`src/rtl/serial_word_deframer_if.sv`:
```
// rtl/serial_word_deframer_if.sv - bit-in / word-out handshake bundle for serial_word_deframer
//
// Purpose: groups the serial input, the buffered word output handshake and
// the frame status flags of serial_word_deframer.
// Ports (master = deframer side):
//   in_bit, in_valid      serial bit and its strobe from the shift stage
//   out_data, out_valid   head-of-buffer word and buffer non-empty
//   out_ready             consumer accepts the head word
//   sync_lock             deframer is inside a frame
//   frame_end             one-cycle pulse after the last word of a frame
//   overflow              sticky: a completed word was dropped
interface serial_word_deframer_if #(
    parameter int WIDTH = 8
);
    logic             in_bit;
    logic             in_valid;
    logic [WIDTH-1:0] out_data;
    logic             out_valid;
    logic             out_ready;
    logic             sync_lock;
    logic             frame_end;
    logic             overflow;

    modport master (
        input  in_bit, in_valid, out_ready,
        output out_data, out_valid, sync_lock, frame_end, overflow
    );

    modport slave (
        output in_bit, in_valid, out_ready,
        input  out_data, out_valid, sync_lock, frame_end, overflow
    );
endinterface

```
`src/rtl/serial_word_deframer.sv`:
```
// rtl/serial_word_deframer.sv - sync-word hunting serial-to-word deframer with 2-entry output buffer
//
// Purpose: slides a WIDTH-bit window over the valid serial bits until it sees
// SYNC_WORD, then assembles the next FRAME_WORDS words MSB-first and pushes
// each into a 2-entry FIFO drained by a valid/ready handshake.
// Ports:
//   clk   clock, all logic on posedge
//   rst   synchronous active-high reset
//   bus   serial_word_deframer_if.master (in_bit/in_valid in,
//         out_data/out_valid/out_ready word handshake, sync_lock,
//         frame_end, overflow status)
module serial_word_deframer #(
    parameter int               WIDTH       = 8,
    parameter logic [WIDTH-1:0] SYNC_WORD   = WIDTH'(8'hA5),
    parameter int               FRAME_WORDS = 2
) (
    input  logic                   clk,
    input  logic                   rst,
    serial_word_deframer_if.master bus
);
    localparam int HCW = $clog2(WIDTH + 1);
    localparam int BCW = $clog2(WIDTH);
    localparam int WCW = $clog2(FRAME_WORDS + 1);

    localparam logic [HCW-1:0] HUNT_SAT  = HCW'(WIDTH);
    localparam logic [HCW-1:0] HUNT_ARM  = HCW'(WIDTH - 1);
    localparam logic [BCW-1:0] BIT_LAST  = BCW'(WIDTH - 1);
    localparam logic [WCW-1:0] WORD_LAST = WCW'(FRAME_WORDS - 1);

    typedef enum logic {
        HUNT,
        LOCKED
    } state_t;

    state_t           state_q;
    state_t           state_d;
    logic [WIDTH-1:0] window_q;
    logic [WIDTH-1:0] window_d;
    logic [WIDTH-1:0] asm_q;
    logic [WIDTH-1:0] word_d;
    logic [HCW-1:0]   hunt_cnt_q;
    logic [BCW-1:0]   bit_cnt_q;
    logic [WCW-1:0]   word_cnt_q;
    logic             sync_hit;
    logic             word_done;
    logic             frame_done;
    logic             frame_end_q;

    logic [WIDTH-1:0] mem_q [2];
    logic             rd_ptr_q;
    logic             wr_ptr_q;
    logic [1:0]       count_q;
    logic             overflow_q;
    logic             pop;
    logic             full;
    logic             push_ok;
    logic             drop;

    always_comb begin
        state_d    = state_q;
        window_d   = {window_q[WIDTH-2:0], bus.in_bit};
        word_d     = {asm_q[WIDTH-2:0], bus.in_bit};
        sync_hit   = 1'b0;
        word_done  = 1'b0;
        frame_done = 1'b0;
        case (state_q)
            HUNT: begin
                // Only arm once a full window of fresh bits has been seen
                // since entering HUNT, so leftover window bits cannot match.
                if (bus.in_valid && hunt_cnt_q >= HUNT_ARM && window_d == SYNC_WORD) begin
                    sync_hit = 1'b1;
                    state_d  = LOCKED;
                end
            end
            LOCKED: begin
                if (bus.in_valid && bit_cnt_q == BIT_LAST) begin
                    word_done = 1'b1;
                    if (word_cnt_q == WORD_LAST) begin
                        frame_done = 1'b1;
                        state_d    = HUNT;
                    end
                end
            end
        endcase
    end

    always_ff @(posedge clk) begin
        if (rst) begin
            state_q     <= HUNT;
            window_q    <= '0;
            asm_q       <= '0;
            hunt_cnt_q  <= '0;
            bit_cnt_q   <= '0;
            word_cnt_q  <= '0;
            frame_end_q <= 1'b0;
        end else begin
            state_q     <= state_d;
            frame_end_q <= frame_done;
            if (bus.in_valid) begin
                case (state_q)
                    HUNT: begin
                        window_q <= window_d;
                        if (hunt_cnt_q != HUNT_SAT) begin
                            hunt_cnt_q <= hunt_cnt_q + HCW'(1);
                        end
                        if (sync_hit) begin
                            bit_cnt_q  <= '0;
                            word_cnt_q <= '0;
                        end
                    end
                    LOCKED: begin
                        asm_q <= word_d;
                        if (word_done) begin
                            bit_cnt_q <= '0;
                            if (frame_done) begin
                                word_cnt_q <= '0;
                                hunt_cnt_q <= '0;
                            end else begin
                                word_cnt_q <= word_cnt_q + WCW'(1);
                            end
                        end else begin
                            bit_cnt_q <= bit_cnt_q + BCW'(1);
                        end
                    end
                endcase
            end
        end
    end

    // Output buffer. A full buffer still accepts a word if the head leaves
    // on the same edge; otherwise the word is dropped and flagged.
    assign full    = (count_q == 2'd2);
    assign pop     = (count_q != 2'd0) && bus.out_ready;
    assign push_ok = word_done && (!full || pop);
    assign drop    = word_done && full && !pop;

    always_ff @(posedge clk) begin
        if (rst) begin
            mem_q[0]   <= '0;
            mem_q[1]   <= '0;
            rd_ptr_q   <= 1'b0;
            wr_ptr_q   <= 1'b0;
            count_q    <= 2'd0;
            overflow_q <= 1'b0;
        end else begin
            if (push_ok) begin
                mem_q[wr_ptr_q] <= word_d;
                wr_ptr_q        <= ~wr_ptr_q;
            end
            if (pop) begin
                rd_ptr_q <= ~rd_ptr_q;
            end
            if (drop) begin
                overflow_q <= 1'b1;
            end
            case ({push_ok, pop})
                2'b10:   count_q <= count_q + 2'd1;
                2'b01:   count_q <= count_q - 2'd1;
                default: count_q <= count_q;
            endcase
        end
    end

    // When empty, the slot behind the read pointer is the last word popped
    // (zero after reset), so out_data keeps showing it.
    assign bus.out_data  = (count_q == 2'd0) ? mem_q[~rd_ptr_q] : mem_q[rd_ptr_q];
    assign bus.out_valid = (count_q != 2'd0);
    assign bus.sync_lock = (state_q == LOCKED);
    assign bus.frame_end = frame_end_q;
    assign bus.overflow  = overflow_q;
endmodule

```
`src/flat_wrapper.sv`:
```
// flat-port wrapper written by rule: the top's interface ports become plain ports
module serial_word_deframer_flat 
#(
    parameter int               WIDTH       = 8,
    parameter logic [WIDTH-1:0] SYNC_WORD   = WIDTH'(8'hA5),
    parameter int               FRAME_WORDS = 2
)
  (clk, rst, bus_in_bit, bus_in_valid, bus_out_ready, bus_out_data, bus_out_valid, bus_sync_lock, bus_frame_end, bus_overflow);
  serial_word_deframer_if #(.WIDTH(WIDTH)) bus_i ();
  input  logic clk;
  input  logic rst;
  input wire logic [$bits(bus_i.in_bit)-1:0] bus_in_bit;
  input wire logic [$bits(bus_i.in_valid)-1:0] bus_in_valid;
  input wire logic [$bits(bus_i.out_ready)-1:0] bus_out_ready;
  output wire logic [$bits(bus_i.out_data)-1:0] bus_out_data;
  output wire logic [$bits(bus_i.out_valid)-1:0] bus_out_valid;
  output wire logic [$bits(bus_i.sync_lock)-1:0] bus_sync_lock;
  output wire logic [$bits(bus_i.frame_end)-1:0] bus_frame_end;
  output wire logic [$bits(bus_i.overflow)-1:0] bus_overflow;
  assign bus_i.in_bit = bus_in_bit;
  assign bus_i.in_valid = bus_in_valid;
  assign bus_i.out_ready = bus_out_ready;
  assign bus_out_data = bus_i.out_data;
  assign bus_out_valid = bus_i.out_valid;
  assign bus_sync_lock = bus_i.sync_lock;
  assign bus_frame_end = bus_i.frame_end;
  assign bus_overflow = bus_i.overflow;
  serial_word_deframer #(.WIDTH(WIDTH), .SYNC_WORD(SYNC_WORD), .FRAME_WORDS(FRAME_WORDS)) u_core (.clk(clk), .rst(rst), .bus(bus_i));
endmodule
```
`config.mk`:
```
export PLATFORM = asap7
export DESIGN_NAME = serial_word_deframer_flat
export DESIGN_NICKNAME = d
export VERILOG_FILES = /design/src/rtl/serial_word_deframer_if.sv /design/src/rtl/serial_word_deframer.sv /design/src/flat_wrapper.sv
export SDC_FILE = /design/constraint.sdc
export NUM_CORES = 1
export LEC_CHECK = 0
export BUFFER_PORTS_ARGS = -buffer_cell BUFx2_ASAP7_75t_R
export CORE_MARGIN = 0.75
export CORE_UTILIZATION = 35
export CORNER = BC
export DETAILED_ROUTE_END_ITERATION = 10
export GPL_ROUTABILITY_DRIVEN = 0
export PLACE_DENSITY = 0.55
export SYNTH_ARGS = -nofsm -noshare
export SYNTH_HDL_FRONTEND = slang
export SYNTH_SLANG_ARGS = --single-unit
```
`constraint.sdc`:
```
# times in ps, capacitances in fF
create_clock -name clk -period 266 [get_ports clk]
set_clock_uncertainty 20 [all_clocks]
set_input_delay 39.9 -clock clk [delete_from_list [all_inputs] [get_ports clk]]
set_output_delay 39.9 -clock clk [all_outputs]
set_load 2 [all_outputs]
```
==> flow_metrics.tcl, run 1 <==
set metrics [dict create \
    status "complete, no violations" \
    synth_cells 259 \
    final_layout_size_suffix_gt1_share_pct 33.21 \
    cts.sinks 47 \
    clockBufferDepth 2 \
    critPathMaxStageDelay_ps 54 \
    gr-usage-m2_pct 14.97 \
    detail-route-antenna-nets 0 \
    crit_fanout 9 \
    rsz0062_at_grt "no" \
    grt_pass1_wl_um 1035 \
    vias 2321 \
    antenna_cells 0 \
    drt-total-wl_um 603 \
    synth_warnings 1 \
    drc_errors 0 \
    multi_input_area_um2 18.28 \
    area_growth_pct 10.21 \
    r2r_setup_slack_ps 37 \
    fin_crit_sh_pct 96.67 \
    avgSynthCellArea_um2 0.1345 \
    coreArea_um2 96.58 \
    synth_fp_nets 264 \
    clk_latency_ps 42 \
    port_buffers 16 \
    crit_arrival_ps 197 \
    pwr_density_cell_nw_per_um2 12430 \
    synthDistinctLibCells 35 \
    tritoncts "done" \
    io_pins 17 \
    cp-end-kind "output port" \
    setup_viol 0 \
    crit_required_ps 206 \
    grt_pass1_vias 2214 \
    viasPerCell 6.650 \
    r2r_cells 4 \
    grt_max_degree 17 \
    critPathTopFamily "simple AND/OR/NAND/NOR gates" \
    grt_overflow 0 \
    drt_iter0_drc 73 \
    endpoint "bus_out_data[7]" \
    slew_violations 0 \
    placed_area_um2 37.03 \
    path_clk_slew_ps 34 \
    drv_cap 0 \
    startpoint "u_core.count_q[1]" \
    ys_seq_area_share_pct 39.35 \
    critPathKind "flip-flop to output port" \
    synth_seq_cells 47 \
    grtUsageTotal_pct 5.891 \
    critPathLaunchType "flip-flop" \
    nets 281 \
    ff_latch_area_um2 13.73 \
    cp_common_cell "NAND2x2" \
    worstPathCellList "NAND2x2, OR2x2, NAND2x2, AOI21x1, BUFx2" \
    die_area_um2 131.7 \
    dp_slack_ps 41.93 \
    hpwlAfterDp_um 430.6 \
    cts_buffers 5 \
    path_depth 5 \
    worstReg2RegStart "u_core.bit_cnt_q[0]" \
    setup-tns-final_ps 0 \
    yosysTopAreaCellShare_pct 39.35 \
    detail_route.first_pass.iterations 2 \
    fin_crit_ps 257.1 \
    yosys.area.top_type "DFFHQNx1" \
    grtUsagem3_pct 10.98 \
    cts_root_buffer "BUFx2" \
    worstMarginPinSlew_ps 65.84 \
    p_leak_nw 23.86 \
    yosys-top-cells-area "DFFHQNx1 (39%), NAND2x1 (6.0%), OA211x2 (5.0%), AND3x1 (3.5%), OAI22x1 (3.3%)" \
    netlist_area_um2 34.83 \
    critPathBufInv 1 \
    worst_slack_ps 8.864 \
    initial_utilization_pct 36.07 \
    fp.dieH_um 11.48 \
    vdd_drop_max_mv 3.330 \
    fmax_mhz 3889 \
    hold_viol 0 \
    r2r_end "u_core.mem_q[0][7]" \
    htreeDepth 2 \
    use_m4_pct 1.474 \
    wl_per_cell_um 1.728 \
    die_w_um 11.48 \
    rows 36 \
    min_path_type "input pin to flip-flop" \
    fin_area_um2 38.39 \
    fillers 484 \
    fin_hold_ws_ps 3.100 \
    busiest_layer "M2" \
    slew_headroom_pct 79.42 \
    crit_slowest_cell "DFFHQNx2" \
]
==> placed cells by master, fill, tap and decap left out, types with 5 or more instances in the layout <==
master	netlist	routed
NAND2x1	24	23
OA211x2	15	15
OR2x2	12	12
OR5x1	10	10
BUFx3	0	9
OR3x1	9	9
INVx1	24	24
OR4x1	5	5
AO21x1	10	10
AOI21x1	10	10
NOR2x1	6	6
AND3x1	14	14
DFFHQNx1	47	45
OAI22x1	8	8
OAI21x1	9	9
AND2x2	7	7
OA21x2	7	7
BUFx2	11	23
==> cell families after synthesis <==
group	Yosys count	synth area share (%)
AO/OA/AOI/OAI	67	23.98
XOR/XNOR	1	0.4604
flip-flops	47	39.35
AND/OR/NAND/NOR	101	27.88
buffers and inverters	43	8.330
==> worst min-delay path by stage <==
| stage | from | endpoint | slack [ps] | depth (start not counted) |
|---|---|---|---|---|
| after global placement | u_core.mem_q[0][5] | u_core.mem_q[0][5] | 17 | 1 |
| after CTS | bus_in_valid | u_core.window_q[4] | 2 | 3 |
| after global routing | bus_in_valid | u_core.window_q[4] | 2 | 3 |
| after detailed placement | u_core.mem_q[0][5] | u_core.mem_q[0][5] | 18 | 1 |
| after floorplan | u_core.asm_q[1] | u_core.mem_q[0][2] | 16 | 1 |
| final | bus_in_valid | u_core.window_q[4] | 3 | 3 |
==> worst min-delay path: stages <==
cell and delay (ps):
BUFx2 15, NAND3x1 10, AND3x1 13
==> synthesized netlist by cell type <==
cell type / n
AND5x1: 2
OR5x1: 10
BUFx6f: 4
BUFx2: 11
AND2x2: 7
BUFx4f: 1
BUFx8: 1
AOI221x1: 1
AND3x1: 14
OR4x2: 1
OA211x2: 15
XNOR2x2: 1
AND4x1: 4
OAI22x1: 8
OR4x1: 5
OA31x2: 4
INVx1: 24
NAND2x2: 2
OA21x2: 7
AO31x2: 1
AOI211x1: 1
NOR2x1: 6
INVx4: 2
NAND2x1: 24
OAI21x1: 9
AO21x1: 10
AND3x2: 1
DFFHQNx1: 47
OR3x1: 9
OR2x2: 12
AO221x1: 1
NAND3x1: 2
AOI21x1: 10
OR3x2: 1
NOR3x1: 1
==> routing by layer <==
| metal | vias up | wire length [µm] | share of wire (%) |
|---|---|---|---|
| M1 | 951 | - | - |
| M2 | 1285 | 281 | 47 |
| M4 | 14 | 29 | 4.8 |
| M7 | - | 0 | 0 |
| M3 | 71 | 282 | 47 |
| M5 | 0 | 9 | 1.5 |
| M6 | 0 | 0 | 0 |
==> repair_timing <==
item / CTS / global route
setup endpoints to repair: 8 / 8
hold buffers: 2 / 0
pin swaps: 1 / 1
gates resized for setup: 2 / 1
setup buffers: 2 / 0
endpoints found under the hold margin: 4 / 0
==> registers in the layout (all words and copies together) (netlist names), named ones only <==
register,count
u_core.asm_q,7
u_core.bit_cnt_q,3
u_core.bus.frame_end,1
u_core.bus.overflow,1
u_core.bus.sync_lock,1
u_core.count_q,2
u_core.hunt_cnt_q,4
u_core.mem_q,16
u_core.rd_ptr_q,1
u_core.window_q,7
u_core.word_cnt_q,2
u_core.wr_ptr_q,1
==> power breakdown <==
part           switching [mW]  total (mW)  internal, mW  leakage (nW)
Sequential            0.00400       0.273         0.269          7.82
Combinational          0.0175      0.0284        0.0109          15.3
Clock                  0.0951       0.176        0.0805         0.772
Total                   0.117       0.477         0.361          23.9
==> through the flow <==
stage	std cells	power (mW)	utilization, %
2_1_floorplan	259	0.3069	-
3_3_place_gp	337	0.3114	38.35
3_5_place_dp	337	0.3113	38.35
4_1_cts	349	0.4798	39.69
5_1_grt	349	0.4885	39.75
6_report	349	0.4771	39.75
==> cell type report <==
type | instances | area share (%)
timing repair buffer | 27 | 5.469
multi-input combinational | 169 | 47.63
sequential | 47 | 35.78
inverter | 26 | 3.190
clock inverter | 2 | 0.3798
clock buffer | 6 | 2.089
tap | 72 | 5.469
Power figures use the tool's default switching activity.
==> run 2, diff against run 1 <==
--- a/config.mk
+++ b/config.mk
@@ -9,6 +9,7 @@
 export CORE_MARGIN = 0.75
 export CORE_UTILIZATION = 35
 export CORNER = BC
+export CTS_BUF_LIST = BUFx8_ASAP7_75t_R
 export DETAILED_ROUTE_END_ITERATION = 10
 export GPL_ROUTABILITY_DRIVEN = 0
 export PLACE_DENSITY = 0.55
==> run 2 against run 1 <==
  * Setup slack gained 0.78 ps
  * Worst hold slack improved by 1.0 ps
  * Routed wire length decreased by 0.50%
  * Register-to-register slack gained 5 ps
  * Non-clock buffer count shrank 4
  * Fmax rose by 0.30%
  * Largest cell class unchanged
  * Highest routed layer unchanged
==> flow_metrics.tcl, run 2 (synthesis gave the netlist of run 1 again) <==
set metrics [dict create \
    drt_iter0_drc 59 \
    detail_route.first_pass.iterations 2 \
    final_cell_mix "DFFHQNx1 (46), INVx1 (24), NAND2x1 (23)" \
    grt_overflow 0 \
    critPathKind "flip-flop to output port" \
    fin_area_um2 38.21 \
    detail-route-antenna-nets 0 \
    drt-total-wl_um 600 \
    largest_register_ffs 16 \
    grt_pass1_wl_um 1026 \
    cts_buffers 5 \
    fin_crit_sh_pct 96.37 \
    nets 277 \
    io_pins 17 \
    slew_headroom_pct 79.71 \
    clk_latency_ps 37 \
    grt_pass1_vias 2181 \
    die_area_um2 131.7 \
    crit_required_ps 206 \
    drc_errors 0 \
    grtUsageTotal_pct 5.822 \
    dp_slack_ps 41.93 \
    setup_viol 0 \
    vias 2272 \
    p_leak_nw 23.56 \
    reg_top3 "u_core.mem_q (16), u_core.asm_q (7), u_core.window_q (7)" \
    placed_area_um2 37.03 \
    crit_fanout 9 \
    area_growth_pct 9.710 \
    tritoncts "done" \
    initial_utilization_pct 36.07 \
    htreeDepth 2 \
    fin_crit_ps 256.4 \
    final_layout_size_suffix_gt1_share_pct 31.87 \
    rsz0062_at_grt "no" \
    hold_buffers 0 \
    vdd_drop_max_mv 3.097 \
    viasPerCell 6.586 \
    coreArea_um2 96.58 \
    die_w_um 11.48 \
    drv_cap 0 \
    fmax_mhz 3901 \
    status "complete, no violations" \
    critPathLaunchType "flip-flop" \
    rows 36 \
    cp-end-kind "output port" \
    cts.sinks 47 \
    hold_viol 0 \
    min_path_type "input pin to flip-flop" \
    holdPathStages 3 \
    power_mw 0.4914 \
    slew_violations 0 \
    port_buffers 16 \
    regMostFlops "u_core.mem_q" \
    antenna_cells 0 \
    worstMarginPinSlew_ps 64.94 \
    wl_per_cell_um 1.739 \
    setup-tns-final_ps 0 \
    worst_slack_ps 9.646 \
    fillers 478 \
    hpwlAfterDp_um 430.6 \
    r2r_cells 4 \
    pwr_density_cell_nw_per_um2 12860 \
    grt_max_degree 17 \
    cts_setup_buffers 0 \
    path_clk_slew_ps 14 \
    final_common_cell "DFFHQNx1" \
    fp.dieH_um 11.48 \
    clockBufferDepth 2 \
    crit_arrival_ps 196 \
    cts_root_buffer "BUFx8" \
]
run 2: cell types whose count changed in the layout (fill, tap and decap cells not counted), sizes merged:
cell	change
BUF	-5
INV	+1
run 2: worst paths after layout:
path	from	to	slack, ps
setup / recovery	u_core.count_q[0]	bus_out_data[7]	10
hold / removal	bus_in_bit	u_core.mem_q[0][0]	4
setup reg to reg	u_core.bit_cnt_q[0]	u_core.mem_q[0][7]	42
hold reg to reg	u_core.asm_q[3]	u_core.mem_q[0][4]	16
run 2: metrics by stage:
step	util [%]	std cells	hold slack (ps)
finish	39.57	345	4.130
global route	39.57	345	5.612
CTS	39.49	345	3.925
detailed placement	38.35	337	17.62
global placement	38.35	337	17.48
floorplan	-	259	15.99
run 2: timing repair:
item                                    in CTS  in global routing
endpoints found under the hold margin        0                  0
endpoints found under the setup margin       0                  8
resized for setup                            0                  2
run 2: worst max-delay path, cell delays in order (launching register included):
cell	delay, ps
DFFHQNx1	55
NAND2x2	25
OR2x2	29
NAND2x2	18
AOI21x1	12
BUFx2	16
run 2: cell type report:
type	count	area [µm²]	area share, %
multi-input cells	169	18.28	47.84
flip-flops and latches	47	13.72	35.90
repair buffers	23	1.779	4.655
clock buffers	5	0.8748	2.289
well taps	72	2.100	5.494
clock inverters	3	0.2333	0.6105
inverters	26	1.225	3.205
run 2: per-layer routing:
metal	vias to the layer above	wire length, µm	share of wire, %	track usage (%)
M2	1255	284	47	14.89
M5	0	7	1.2	0.9357
M4	11	26	4.3	1.624
M3	63	283	47	10.84
M6	0	0	0	0
M1	943	-	-	-
M7	-	0	0	0
run 2: power by group:
part           switching [mW]  internal, mW  total, mW
combinational          0.0173        0.0104     0.0278
sequential            0.00399         0.270      0.274
clock                  0.0974        0.0918      0.189
